--- src/rtl/bcd_to_binary_pkg.sv ---
// Shared definitions for the BCD-to-binary converter: FSM encoding,
// default geometry and the largest representable result.
package bcd_to_binary_pkg;

   localparam int DIGITS = 8;
   localparam int WIDTH  = 26;

   // Largest value binaryValue can carry without saturating (2^WIDTH-1).
   localparam logic [WIDTH-1:0] MAX_VALUE = {WIDTH{1'b1}};

   typedef enum logic [1:0] {
      ST_IDLE    = 2'd0,
      ST_CONVERT = 2'd1,
      ST_DONE    = 2'd2
   } state_t;

   // A BCD nibble above 9 has no decimal meaning.
   function automatic logic is_bad_digit(input logic [3:0] d);
      return (d > 4'd9);
   endfunction

endpackage

--- src/rtl/bcd_to_binary.sv ---
// Sequential BCD-to-binary converter. Digits are latched on start and
// folded MSD first with acc = acc*10 + digit, one digit per clock.
// The result saturates to all ones when it does not fit in WIDTH bits.
module bcd_to_binary #(
   parameter int DIGITS = bcd_to_binary_pkg::DIGITS,
   parameter int WIDTH  = bcd_to_binary_pkg::WIDTH
) (
   input  logic             clk,
   input  logic             rst,
   input  logic             start,
   input  logic [3:0]       digit7,
   input  logic [3:0]       digit6,
   input  logic [3:0]       digit5,
   input  logic [3:0]       digit4,
   input  logic [3:0]       digit3,
   input  logic [3:0]       digit2,
   input  logic [3:0]       digit1,
   input  logic [3:0]       digit0,
   output logic [WIDTH-1:0] binaryValue,
   output logic             ready,
   output logic             done,
   output logic             overflow,
   output logic             invalid
);

   import bcd_to_binary_pkg::*;

   localparam int CNT_W = (DIGITS > 1) ? $clog2(DIGITS) : 1;
   localparam logic [CNT_W-1:0] LAST_CNT = CNT_W'(DIGITS - 1);
   // One extra accumulator bit so an all-nines input cannot wrap.
   localparam logic [WIDTH:0]   ACC_MAX  = {1'b0, {WIDTH{1'b1}}};

   state_t              state;
   state_t              state_nxt;
   logic [4*DIGITS-1:0] digits_q;
   logic [WIDTH:0]      acc;
   logic [WIDTH:0]      acc_nxt;
   logic [CNT_W-1:0]    count;
   logic                bad_q;
   logic [3:0]          cur_digit;
   logic                last_step;
   logic [31:0]         digit_bus;

   // Clamp the wide accumulator to the output width.
   function automatic logic [WIDTH-1:0] saturate(input logic [WIDTH:0] a);
      return (a > ACC_MAX) ? {WIDTH{1'b1}} : a[WIDTH-1:0];
   endfunction

   // Flag any non-decimal nibble in the digit word being latched.
   function automatic logic any_bad(input logic [4*DIGITS-1:0] d);
      logic bad;
      bad = 1'b0;
      for (int i = 0; i < DIGITS; i++) begin
         bad = bad | is_bad_digit(d[4*i +: 4]);
      end
      return bad;
   endfunction

   assign digit_bus = {digit7, digit6, digit5, digit4,
                       digit3, digit2, digit1, digit0};

   // The latched word shifts left each step, so its top nibble is always
   // the digit selected by the count (MSD first).
   assign cur_digit = digits_q[4*DIGITS-1 -: 4];
   assign acc_nxt   = (acc << 3) + (acc << 1) + {{(WIDTH-3){1'b0}}, cur_digit};
   assign last_step = (state == ST_CONVERT) && (count == LAST_CNT);

   // State register; reset wins over everything, including start.
   always_ff @(posedge clk) begin
      if (rst) begin
         state <= ST_IDLE;
      end else begin
         state <= state_nxt;
      end
   end

   // Next-state decode and handshake outputs.
   always_comb begin
      state_nxt = state;
      ready     = 1'b0;
      done      = 1'b0;
      case (state)
         ST_IDLE: begin
            ready = 1'b1;
            if (start) begin
               state_nxt = ST_CONVERT;
            end
         end
         ST_CONVERT: begin
            if (count == LAST_CNT) begin
               state_nxt = ST_DONE;
            end
         end
         ST_DONE: begin
            done      = 1'b1;
            state_nxt = ST_IDLE;
         end
         default: begin
            state_nxt = ST_IDLE;
         end
      endcase
   end

   // Digit latch, multiply-accumulate and result registers.
   always_ff @(posedge clk) begin
      if (rst) begin
         digits_q    <= '0;
         acc         <= '0;
         count       <= '0;
         bad_q       <= 1'b0;
         binaryValue <= '0;
         overflow    <= 1'b0;
         invalid     <= 1'b0;
      end else if (state == ST_IDLE) begin
         if (start) begin
            digits_q <= digit_bus[4*DIGITS-1:0];
            bad_q    <= any_bad(digit_bus[4*DIGITS-1:0]);
            acc      <= '0;
            count    <= '0;
         end
      end else if (state == ST_CONVERT) begin
         acc      <= acc_nxt;
         digits_q <= digits_q << 4;
         count    <= count + 1'b1;
         if (last_step) begin
            binaryValue <= saturate(acc_nxt);
            overflow    <= (acc_nxt > ACC_MAX);
            invalid     <= bad_q;
         end
      end
   end

endmodule

--- config.mk ---
export PLATFORM = asap7
export DESIGN_NAME = bcd_to_binary
export DESIGN_NICKNAME = d
export VERILOG_FILES = /design/src/rtl/bcd_to_binary_pkg.sv /design/src/rtl/bcd_to_binary.sv
export SDC_FILE = /design/constraint.sdc
export NUM_CORES = 1
export LEC_CHECK = 0
export ABC_AREA = 1
export BUFFER_PORTS_ARGS = -buffer_cell BUFx2_ASAP7_75t_R
export CAP_MARGIN = 10
export CORE_ASPECT_RATIO = 0.7
export CORE_MARGIN = 3
export CORE_UTILIZATION = 52
export CORNER = TC
export CTS_CLUSTER_SIZE = 40
export DETAILED_ROUTE_END_ITERATION = 8
export GPL_ROUTABILITY_DRIVEN = 0
export PLACE_DENSITY = 0.73
export RECOVER_POWER = 100
export SKIP_CTS_REPAIR_TIMING = 1
export SYNTH_ARGS = -nofsm -noshare
export SYNTH_HDL_FRONTEND = slang
export SYNTH_SLANG_ARGS = --single-unit
--- constraint.sdc ---
# times in ps, capacitances in fF
create_clock -name clk -period 555 [get_ports clk]
set_clock_uncertainty 15 [all_clocks]
set_input_delay 111 -clock clk [delete_from_list [all_inputs] [get_ports clk]]
set_output_delay 111 -clock clk [all_outputs]
set_load 10 [all_outputs]
# Word-level counts from Yosys, hierarchy flattened
# Index checks and enable logic that the tools add are counted.
[totals]
input_bits = 35
ramBits = 0
elab_cells = 55
out_inout_bits = 30
memories = 0
latchBits = 0
romBits = 0
register_bits = 92
[op_classes]
muxes = 15
bitwise_logic = 8
multipliers = 0
n_div = 0
n_reduce_logical = 7
shifts = 0
n_eq_ne = 5
order_cmp = 9
add_sub_neg = 3
[ops]
columns = ["operator", "count"]
rows = [
  ["$mux W26", 4],
  ["$mux W32", 3],
  ["$gt A4 B4 Y1 const B", 8],
  ["$add A27 B27 Y27", 1],
  ["$add A27 B4 Y27", 1],
  ["$gt A27 B26 Y1 const B", 1],
  ["$mux W3", 3],
  ["$or A1 B1 Y1", 7],
  ["$reduce_and A2 Y1", 3],
  ["$mux W2", 2],
  ["$ne A2 B2 Y1 const B", 2],
  ["$pmux W2 S2", 1],
  ["$add A3 B1 Y3 const B", 1],
  ["$eq A3 B3 Y1 const B", 1],
  ["$reduce_and A3 Y1", 1],
  ["$eq A2 B1 Y1 const B", 1],
  ["$eq A2 B2 Y1 const B", 1],
  ["$logic_not A2 Y1", 1],
  ["$mux W1", 2],
  ["$reduce_bool A2 Y1", 1],
  ["$logic_and A1 B1 Y1", 1],
  ["$not A1 Y1", 1],
]

# Longest topological paths before layout
# Gate-level depths: netlist of run 1.
[logic_depth]
ltp_word = 8
ltp_mapped = 15

# Least setup slack after synthesis of run 1
# Ideal clock, no wire load.
[synth_path]
kind = "register -> register"
from = "register acc[2]"
to = "register binaryValue[3]"
setup_slack_ps = 90.1
required_time_ps = 518.5
setup_ps = 21.5
stages_incl_launch_ff = 12
t_arrival_ps = 428.4
cell_sequence = "DFFHQNx1 > FAx1 > FAx1 > NOR2x1 > AOI21x1 > OAI21x1 > NAND2x2 > NAND3x1 > NAND2x2 > NOR2x2 > BUFx12f > AOI21x1"
[synth_via]
elab_chain_len = 4
[synth_lines]
columns = ["element", "line_no", "text"]
rows = [
  ["from (decl)", "bcd_to_binary.sv:36", "logic [WIDTH:0] acc;"],
  ["from (signal assigned)", "bcd_to_binary.sv:122", "acc <= acc_nxt;"],
  ["$add A27 B27 Y27 (*)", "bcd_to_binary.sv:65", "assign acc_nxt = (acc << 3) + (acc << 1) + {{(WIDTH-3){1'b0}}, cur_digit};"],
  ["$add A27 B4 Y27 (*)", "bcd_to_binary.sv:65", ""],
  ["$gt A27 B26 Y1", "bcd_to_binary.sv:46", "return (a > ACC_MAX) ? {WIDTH{1'b1}} : a[WIDTH-1:0];"],
  ["$mux W26 (*)", "bcd_to_binary.sv:46", ""],
  ["to (signal assigned)", "bcd_to_binary.sv:126", "binaryValue <= saturate(acc_nxt);"],
  ["to (decl)", "bcd_to_binary.sv:19", "output logic [WIDTH-1:0] binaryValue,"],
]
# Mark *: on every way between the ends. The rest lies on a longest branch, timed or not.
# A chain may end at the register's enable or synchronous reset.

# Worst setup path after layout of run 1
[layout_path]
from = "register acc[0]"
to = "register binaryValue[8]"
# The elaborated chain is that of the path after synthesis.

==> results.json, run 1 <==
{
  "status": "finished clean",
  "ys_ff_latch": 92,
  "slew_headroom_pct": 4.384,
  "cts_sinks": 92,
  "ys_types": 34,
  "synth_top_area_share_pct": 27.31,
  "grt_usage_pct": 6.172,
  "worstSetupEndpointType": "flip-flop",
  "crit_type": "flip-flop to flip-flop",
  "syn_inst": 815,
  "wl_m4_um": 228,
  "via_per_inst": 7.109,
  "yosys-top-cells-count": "INVx1 (124), DFFHQNx1 (92), AOI21x1 (90), AO21x1 (81), NOR2x1 (78)",
  "synth.area.top_cells": "DFFHQNx1 (27%), AOI21x1 (11%), XOR2x2 (8.3%), AO21x1 (7.2%), NOR2x1 (6.9%)",
  "synthToLayoutAreaGrowth_pct": 5.788,
  "setup_viol": 0,
  "ir_drop_v": 0.003498,
  "hold_path.class": "flip-flop to flip-flop",
  "holdWs_ps": 43.27,
  "clockBufferDepth": 2,
  "grt_pass1_wl_um": 3172,
  "clock_latency_ps": 68,
  "yosysWarnings": 1,
  "dr.first_iter.drc_count": 114,
  "rsz0062_at_grt": "no",
  "post-route-min-period_ps": 470.6,
  "maxCapViolCount": 0,
  "rows": 41,
  "finalHoldViolCount": 0,
  "drive_above_1_share_pct": 27.42,
  "syn_area_per_cell_um2": 0.1205,
  "cp-start-kind": "flip-flop",
  "synth_nets": 852,
  "pwr_density_cell_nw_per_um2": 4046,
  "cts_tree": "done",
  "wl_m3_um": 882,
  "grt_max_degree": 65,
  "die_w_um": 22.43,
  "path_max_fanout": 26,
  "cts-htree-levels": 3,
  "synth_ff_type": "DFFHQNx1",
  "synth_most_common_cell": "INVx1",
  "drv_slew": 0,
  "clockRootBuffer": "BUFx4",
  "gr-total-overflow": 0,
  "syn_area_um2": 98.24,
  "vias": 6675,
  "drc_errors": 0,
  "wl_um": 2024,
  "clk_pin_slew_worst_paths_ps": 30,
  "cp_data_required_time_ps": 601,
  "hpwl_um": 1582,
  "portBuffers": 64,
  "nets": 889,
  "synth_top_cell_by_area": "DFFHQNx1",
  "drt_first_pass_iters": 4,
  "dieHeight_um": 17.50,
  "finalCritPeriodShare_pct": 84.79,
  "max_freq_mhz": 2125,
  "fin_tns_setup_ps": 0,
  "wirelength_m2_um": 849,
  "cts_buffers": 9,
  "initial_core_util_pct": 54.24,
  "async_reset_ff_share_pct": 0,
  "io_pins": 65,
  "die_area_um2": 392.5,
  "final_antenna_net_count": 0,
  "seq_area_frac_synth_pct": 27.31,
  "detail_route.wl_per_cell_um": 2.155,
  "cp.arrival_ps": 516,
  "grt_pass1_vias": 6317,
  "tightest_slew_ps": 306.0,
  "coreArea_um2": 181.1,
  "p_leak_nw": 95.77,
  "n_antenna_cell": 0
}
path summary, 6_finish.rpt:
| kind | slack, ps | start | endpoint | cells after the start |
|---|---|---|---|---|
| max | 84 | acc[0]$_SDFFE_PP0P_ | binaryValue[8]$_SDFFE_PP0P_ | 12 |
| min | 43 | bad_q$_SDFFE_PP0P_ | bad_q$_SDFFE_PP0P_ | 1 |
| max reg2reg | 84 | acc[0]$_SDFFE_PP0P_ | binaryValue[8]$_SDFFE_PP0P_ | 12 |
| min reg2reg | 43 | bad_q$_SDFFE_PP0P_ | bad_q$_SDFFE_PP0P_ | 1 |
cell families after synthesis:
group,Yosys count,synth area share [%]
flops,92,27.31
buf+inv,170,9.929
compound gates,267,29.96
simple gates,205,19.41
xor+xnor,79,12.97
fa+ha+maj,2,0.4156
layout by cell type (no fill, tap or decap), drive strengths merged:
cell type / count
OR3: 1
BUF: 85
FA: 2
AO22: 29
NAND3: 1
AO32: 6
XOR2: 55
AND5: 1
OA21: 10
DFFHQN: 92
AND3: 7
AOI21: 90
NOR2: 86
INV: 127
OAI21: 36
NOR3: 3
AOI211: 1
OA211: 3
AO21: 81
NAND2: 59
XNOR2: 24
OR2: 7
AND2: 40
OAI22: 11
stage by stage:
step                power [mW]  area [um2]  cells  worst slack (ps)  util, %
floorplan               0.2705       98.24    815             90.13        -
detailed placement      0.2793       101.7    923             99.95    56.12
CTS                     0.4227       104.0    939             95.40    57.43
finish                  0.4205       103.9    939             84.42    57.38
global route            0.4317       103.9    939             63.61    57.38
global placement        0.2785       101.7    923             109.9    56.12
registers in the layout, summed over array words and instances, names as in the netlist:
register,cells
invalid,1
overflow,1
binaryValue,26
count,3
bad_q,1
acc,26
state,2
digits_q,32
critical path, stage by stage, from the launching register on:
cell	delay [ps]
DFFHQNx1	75
FAx1	52
BUFx2	32
FAx1	37
NOR2x1	29
AOI21x1	27
OAI21x1	25
NAND2x2	22
INVx1	13
OAI21x1	18
NAND2x2	15
NOR2x2	66
AOI21x1	23
where the power goes:
group	internal, mW	leakage (nW)	total [mW]	switching (mW)
Sequential	0.205	20.4	0.210	0.00561
Clock	0.0785	3.23	0.150	0.0713
Combinational	0.0253	72.1	0.0604	0.0350
layer usage:
layer  part of all wire (%)  track usage (%)
M2                       42            15.10
M3                       44            11.08
M4                       11            2.396
M5                      3.1            1.477
M6                        0                0
M7                        0                0
layout make-up:
cell class	instances	area, um2
Sequential cell	92	26.83
Inverter	125	5.468
Timing Repair Buffer	71	5.205
Tap cell	82	2.391
Multi-Input combinational cell	553	61.67
Fill cell	977	77.20
Clock inverter	2	0.2187
Clock buffer	14	2.143
No activity file was read; power rests on OpenSTA's default activity.
==> run 2: changes to the inputs <==
--- a/config.mk
+++ b/config.mk
@@ -5,7 +5,7 @@
 export SDC_FILE = /design/constraint.sdc
 export NUM_CORES = 1
 export LEC_CHECK = 0
-export ABC_AREA = 1
+export ABC_AREA = 0
 export BUFFER_PORTS_ARGS = -buffer_cell BUFx2_ASAP7_75t_R
 export CAP_MARGIN = 10
 export CORE_ASPECT_RATIO = 0.7
==> constraint.sdc (replaced) <==
# times in ps, capacitances in fF
create_clock -name clk -period 470 [get_ports clk]
set_clock_uncertainty 15 [all_clocks]
set_input_delay 94 -clock clk [delete_from_list [all_inputs] [get_ports clk]]
set_output_delay 94 -clock clk [all_outputs]
set_load 10 [all_outputs]
==> results.json, run 2 <==
{
  "worstSetupEndpointType": "flip-flop",
  "synth_top_cell_by_area": "DFFHQNx1",
  "synth-compound-area-share_pct": 31.46,
  "regMostFlops": "digits_q",
  "n_antenna_cell": 0,
  "syn_inst": 813,
  "violations": "setup timing",
  "vias": 7690,
  "cp_data_required_time_ps": 517,
  "dr.first_iter.drc_count": 208,
  "path_max_fanout": 11,
  "path_cells": "FAx1 > BUFx3 > FAx1 > BUFx3 > MAJx2 > NOR2x1 > OA222x2 > OR3x2 > AOI221x1 > OA211x2 > AO21x2 > BUFx6f > AOI221x1",
  "largest_reg_flops": 32,
  "cts_buffers": 9,
  "die_w_um": 22.96,
  "post-route-min-period_ps": 474.2,
  "ir_drop_v": 0.001918,
  "cp.arrival_ps": 521,
  "tightest_slew_ps": 195.6,
  "drv_slew": 0,
  "grt_pass1_wl_um": 3597,
  "clock_latency_ps": 68,
  "max_freq_mhz": 2109,
  "cts_tree": "done",
  "wirelength_m2_um": 884,
  "cp_slowest_cell": "FAx1",
  "pre_cts_ws_ps": -11.49,
  "setup_viol": 22,
  "synthAdderAreaFrac_pct": 2.772,
  "synthSimpleGateAreaFrac_pct": 20.84,
  "synthToLayoutAreaGrowth_pct": 7.523,
  "grt_max_degree": 49,
  "finalHoldViolCount": 0,
  "fin_ws_ps": -4.173,
  "wl_m4_um": 236,
  "rsz0062_at_grt": "yes",
  "synth_most_common_cell": "DFFHQNx1",
  "p_leak_nw": 112.2,
  "crit_family": "compound AO/OA/AOI/OAI gates",
  "dieHeight_um": 17.87,
  "pwr_density_cell_nw_per_um2": 4268,
  "syn_area_per_cell_um2": 0.1287,
  "clockRootBuffer": "BUFx4",
  "crit_buf_inv": 3,
  "yosysWarnings": 1,
  "cts-htree-levels": 3,
  "initial_core_util_pct": 53.33,
  "synth_top_area_share_pct": 25.63,
  "synth.area.top_cells": "DFFHQNx1 (26%), XNOR2x2 (7.2%), AOI211x1 (5.5%), AND2x2 (5.2%), AOI221x1 (5.1%)",
  "multiInputGateArea_um2": 68.57,
  "grt_usage_pct": 6.596,
  "ys_types": 46,
  "final_antenna_net_count": 0,
  "n_fill_cell": 1007,
  "slew_headroom_pct": 38.87,
  "hpwl_um": 1756,
  "detail_route.wl_per_cell_um": 2.419,
  "drt_first_pass_iters": 4,
  "crit_type": "flip-flop to flip-flop",
  "rows": 43,
  "hold_path.class": "flip-flop to flip-flop",
  "synth_comb_area_leader": "compound AO/OA/AOI/OAI gates",
  "die_area_um2": 410.2,
  "design_area_um2": 112.5,
  "finalCritPeriodShare_pct": 100.9,
  "portBuffers": 64,
  "reg_top3": "digits_q (32), acc (26), binaryValue (26)",
  "placed_cell_area_um2": 109.9,
  "layout_commonest_cell": "DFFHQNx1",
  "ys_ff_latch": 92,
  "ff_latch_area_um2": 26.83,
  "slowest_delay_ps": 68,
  "synth_nets": 850,
  "fin_util_pct": 57.34,
  "drc_errors": 0,
  "seq_area_frac_synth_pct": 25.63,
  "syn_area_um2": 104.7,
  "wl_m3_um": 1084,
  "mostFrequentLayoutCells": "DFFHQNx1 (92), INVx1 (77), BUFx2 (66)",
  "grt_pass1_vias": 7033,
  "gr-total-overflow": 0,
  "cts_sinks": 92,
  "synth_ff_type": "DFFHQNx1",
  "synth_xor_area_share_pct": 10.43,
  "cp-start-kind": "flip-flop",
  "drive_above_1_share_pct": 44.50,
  "yosys-top-cells-count": "DFFHQNx1 (92), INVx1 (77), AND2x2 (62), NAND2x1 (48)",
  "coreArea_um2": 196.2,
  "maxCapViolCount": 0,
  "nets": 904,
  "status": "finished, violations left",
  "clockBufferDepth": 2,
  "io_pins": 65,
  "clk_pin_slew_worst_paths_ps": 30,
  "wl_um": 2317,
  "via_per_inst": 8.027,
  "async_reset_ff_share_pct": 0
}
[run 2: cell count changes after synthesis, sizes merged, moves of 26 or more]
cell / previous run / this run
NOR2: 86 / 21
XOR2: 55 / 20
OA211: 3 / 41
AND3: 7 / 35
AOI21: 90 / 6
AOI221: 0 / 26
INV: 125 / 79
AO21: 81 / 34
AOI211: 1 / 33
OR3: 1 / 44
[run 2: cells by family (layout without fill, tap and decap cells)]
| kind of cell | count (synthesis) | after routing |
|---|---|---|
| AO/OA/AOI/OAI | 243 | 243 |
| XOR/XNOR | 68 | 68 |
| adder cells (fa/ha/maj) | 21 | 21 |
| buffers and inverters | 144 | 203 |
| flip-flops | 92 | 92 |
| AND/OR/NAND/NOR | 245 | 245 |
[run 2: path summary, 6_finish.rpt]
path | start | to | slack (ps) | cells after the start
worst max-delay path | acc[0]$_SDFFE_PP0P_ | binaryValue[11]$_SDFFE_PP0P_ | -4 | 13
worst min-delay path | digits_q[20]$_SDFFE_PP0P_ | digits_q[20]$_SDFFE_PP0P_ | 41 | 1
worst max register to register | acc[0]$_SDFFE_PP0P_ | binaryValue[11]$_SDFFE_PP0P_ | -4 | 13
worst min register to register | digits_q[20]$_SDFFE_PP0P_ | digits_q[20]$_SDFFE_PP0P_ | 41 | 1
[run 2: stage by stage]
stage,std cells,total power [mW],hold WS [ps],TNS (ps)
6_report,958,0.4803,41.37,-39.61
5_1_grt,958,0.4915,43.24,-564.2
4_1_cts,954,0.4812,42.54,-465.4
3_5_place_dp,938,0.3266,42.10,-214.0
3_3_place_gp,938,0.3258,42.11,-48.95
2_1_floorplan,813,0.3133,40.42,-722.7
[run 2: area by class of cell]
type                            count  share of cell area, %
Clock buffer                       12                  1.490
Clock inverter                      4                 0.5571
Inverter                           79                  3.097
Multi-Input combinational cell    577                  60.94
Sequential cell                    92                  23.84
Tap cell                           86                  2.229
Timing Repair Buffer              108                  7.852
[run 2: per-layer routing]
metal	vias up	GRT usage [%]	part of all wire, %
M1	2958	-	-
M2	4221	15.05	38
M3	443	12.57	47
M4	68	2.046	10
M5	0	2.367	4.8
M6	0	0	0
M7	-	0	0
[run 2: where the power goes]
| group | switching [mW] | internal [mW] |
|---|---|---|
| clock | 0.0892 | 0.0741 |
| combinational | 0.0389 | 0.0316 |
| sequential | 0.00664 | 0.240 |
| total | 0.135 | 0.345 |
==> run 3: changes to the inputs <==
--- a/config.mk
+++ b/config.mk
@@ -6,6 +6,7 @@
 export NUM_CORES = 1
 export LEC_CHECK = 0
 export ABC_AREA = 0
+export ABC_CLOCK_PERIOD_IN_PS = 470
 export BUFFER_PORTS_ARGS = -buffer_cell BUFx2_ASAP7_75t_R
 export CAP_MARGIN = 10
 export CORE_ASPECT_RATIO = 0.7
@@ -16,7 +17,6 @@
 export DETAILED_ROUTE_END_ITERATION = 8
 export GPL_ROUTABILITY_DRIVEN = 0
 export PLACE_DENSITY = 0.73
-export RECOVER_POWER = 100
 export SKIP_CTS_REPAIR_TIMING = 1
 export SYNTH_ARGS = -nofsm -noshare
 export SYNTH_HDL_FRONTEND = slang
==> results.json, run 3 (synthesis gave the netlist of run 2 again) <==
{
  "tightest_slew_ps": 195.7,
  "drive_above_1_share_pct": 44.50,
  "nets": 904,
  "cp_data_required_time_ps": 515,
  "ff_latch_area_um2": 26.83,
  "stdcell_count": 958,
  "dieHeight_um": 17.87,
  "crit_family": "compound AO/OA/AOI/OAI gates",
  "clockRootBuffer": "BUFx4",
  "path_max_fanout": 10,
  "cp_slowest_cell": "FAx1",
  "regMostFlops": "digits_q",
  "synthToLayoutAreaGrowth_pct": 7.551,
  "coreArea_um2": 196.2,
  "hold_path.class": "flip-flop to flip-flop",
  "clockBufferDepth": 2,
  "grt_pass1_vias": 7033,
  "initial_core_util_pct": 53.33,
  "die_w_um": 22.96,
  "dp.cells": 938,
  "reg_top3": "digits_q (32), acc (26), binaryValue (26)",
  "dr.first_iter.drc_count": 159,
  "finalHoldViolCount": 0,
  "gr-total-overflow": 0,
  "placed_cell_area_um2": 109.9,
  "cts_sinks": 92,
  "clk_pin_slew_worst_paths_ps": 30,
  "worstSetupEndpointType": "flip-flop",
  "rows": 43,
  "multiInputGateArea_um2": 68.57,
  "rsz0062_at_grt": "yes",
  "setup_viol": 22,
  "fin_ws_ps": -4.545,
  "cp-start-kind": "flip-flop",
  "via_per_inst": 7.980,
  "vias": 7645,
  "pwr_density_cell_nw_per_um2": 4265,
  "cts_tree": "done",
  "ir_drop_v": 0.001918,
  "hpwl_um": 1756,
  "grt_usage_pct": 6.596,
  "layout_commonest_cell": "DFFHQNx1",
  "slew_headroom_pct": 38.83,
  "final_antenna_net_count": 0,
  "largest_reg_flops": 32,
  "design_area_um2": 112.6,
  "max_freq_mhz": 2107,
  "maxCapViolCount": 0,
  "drv_slew": 0,
  "io_pins": 65,
  "die_area_um2": 410.2,
  "post-route-min-period_ps": 474.5,
  "drt_first_pass_iters": 4,
  "grt_pass1_wl_um": 3597,
  "wl_um": 2308,
  "crit_buf_inv": 3,
  "status": "finished, violations left",
  "slowest_delay_ps": 68,
  "path_cells": "FAx1 > BUFx3 > FAx1 > BUFx3 > MAJx2 > NOR2x1 > OA222x2 > OR3x2 > AOI221x1 > OA211x2 > AO21x2 > BUFx6f > AOI221x1",
  "drc_errors": 0,
  "violations": "setup timing",
  "cts_buffers": 9,
  "finalCritPeriodShare_pct": 101.0,
  "cp.arrival_ps": 520,
  "cts-htree-levels": 3,
  "crit_type": "flip-flop to flip-flop",
  "mostFrequentLayoutCells": "DFFHQNx1 (92), INVx1 (77), BUFx2 (64)",
  "n_antenna_cell": 0,
  "portBuffers": 64,
  "p_leak_nw": 112.4,
  "detail_route.wl_per_cell_um": 2.409,
  "grt_max_degree": 49,
  "clock_latency_ps": 68,
  "n_fill_cell": 1008
}
## run 3: per-stage QoR
| stage | total power, mW | setup slack [ps] | util (%) | hold WS [ps] | TNS (ps) |
|---|---|---|---|---|---|
| after CTS | 0.4812 | -21.07 | 57.17 | 42.54 | -465.4 |
| after global routing | 0.4916 | -23.03 | 57.36 | 43.24 | -564.2 |
| final | 0.4800 | -4.545 | 57.36 | 41.37 | -50.61 |
| after detailed placement | 0.3266 | -11.49 | 56.00 | 42.10 | -214.0 |
| after global placement | 0.3258 | -3.853 | 56.00 | 42.11 | -48.95 |
| after floorplan | 0.3133 | -32.16 | - | 40.42 | -722.7 |
## run 3: final cells by class
type | count | share of cell area (%)
clock buffers | 12 | 1.490
flip-flops and latches | 92 | 23.83
repair buffers | 108 | 7.876
well taps | 86 | 2.228
inverters | 79 | 3.096
multi-input cells | 577 | 60.92
clock inverters | 4 | 0.5570
## run 3: path summary, 6_finish.rpt
path | startpoint | end | slack [ps] | cells after the start
max | acc[0]$_SDFFE_PP0P_ | binaryValue[4]$_SDFFE_PP0P_ | -5 | 13
max reg2reg | acc[0]$_SDFFE_PP0P_ | binaryValue[4]$_SDFFE_PP0P_ | -5 | 13
min | digits_q[20]$_SDFFE_PP0P_ | digits_q[20]$_SDFFE_PP0P_ | 41 | 1
min reg2reg | digits_q[20]$_SDFFE_PP0P_ | digits_q[20]$_SDFFE_PP0P_ | 41 | 1
## run 3: report_power, final
group / switching [mW] / internal, mW / total [mW] / leakage (nW)
combinational: 0.0389 / 0.0317 / 0.0707 / 89.2
sequential: 0.00664 / 0.240 / 0.246 / 20.4
clock: 0.0889 / 0.0740 / 0.163 / 2.76
total: 0.134 / 0.345 / 0.480 / 112
## run 3: per-layer routing
layer / global-route usage [%] / vias up / routed length [um]
M7: 0 / - / 0
M6: 0 / 0 / 0
M5: 2.367 / 0 / 111
M4: 2.046 / 73 / 232
M3: 12.57 / 423 / 1081
M2: 15.05 / 4191 / 883
M1: - / 2958 / -
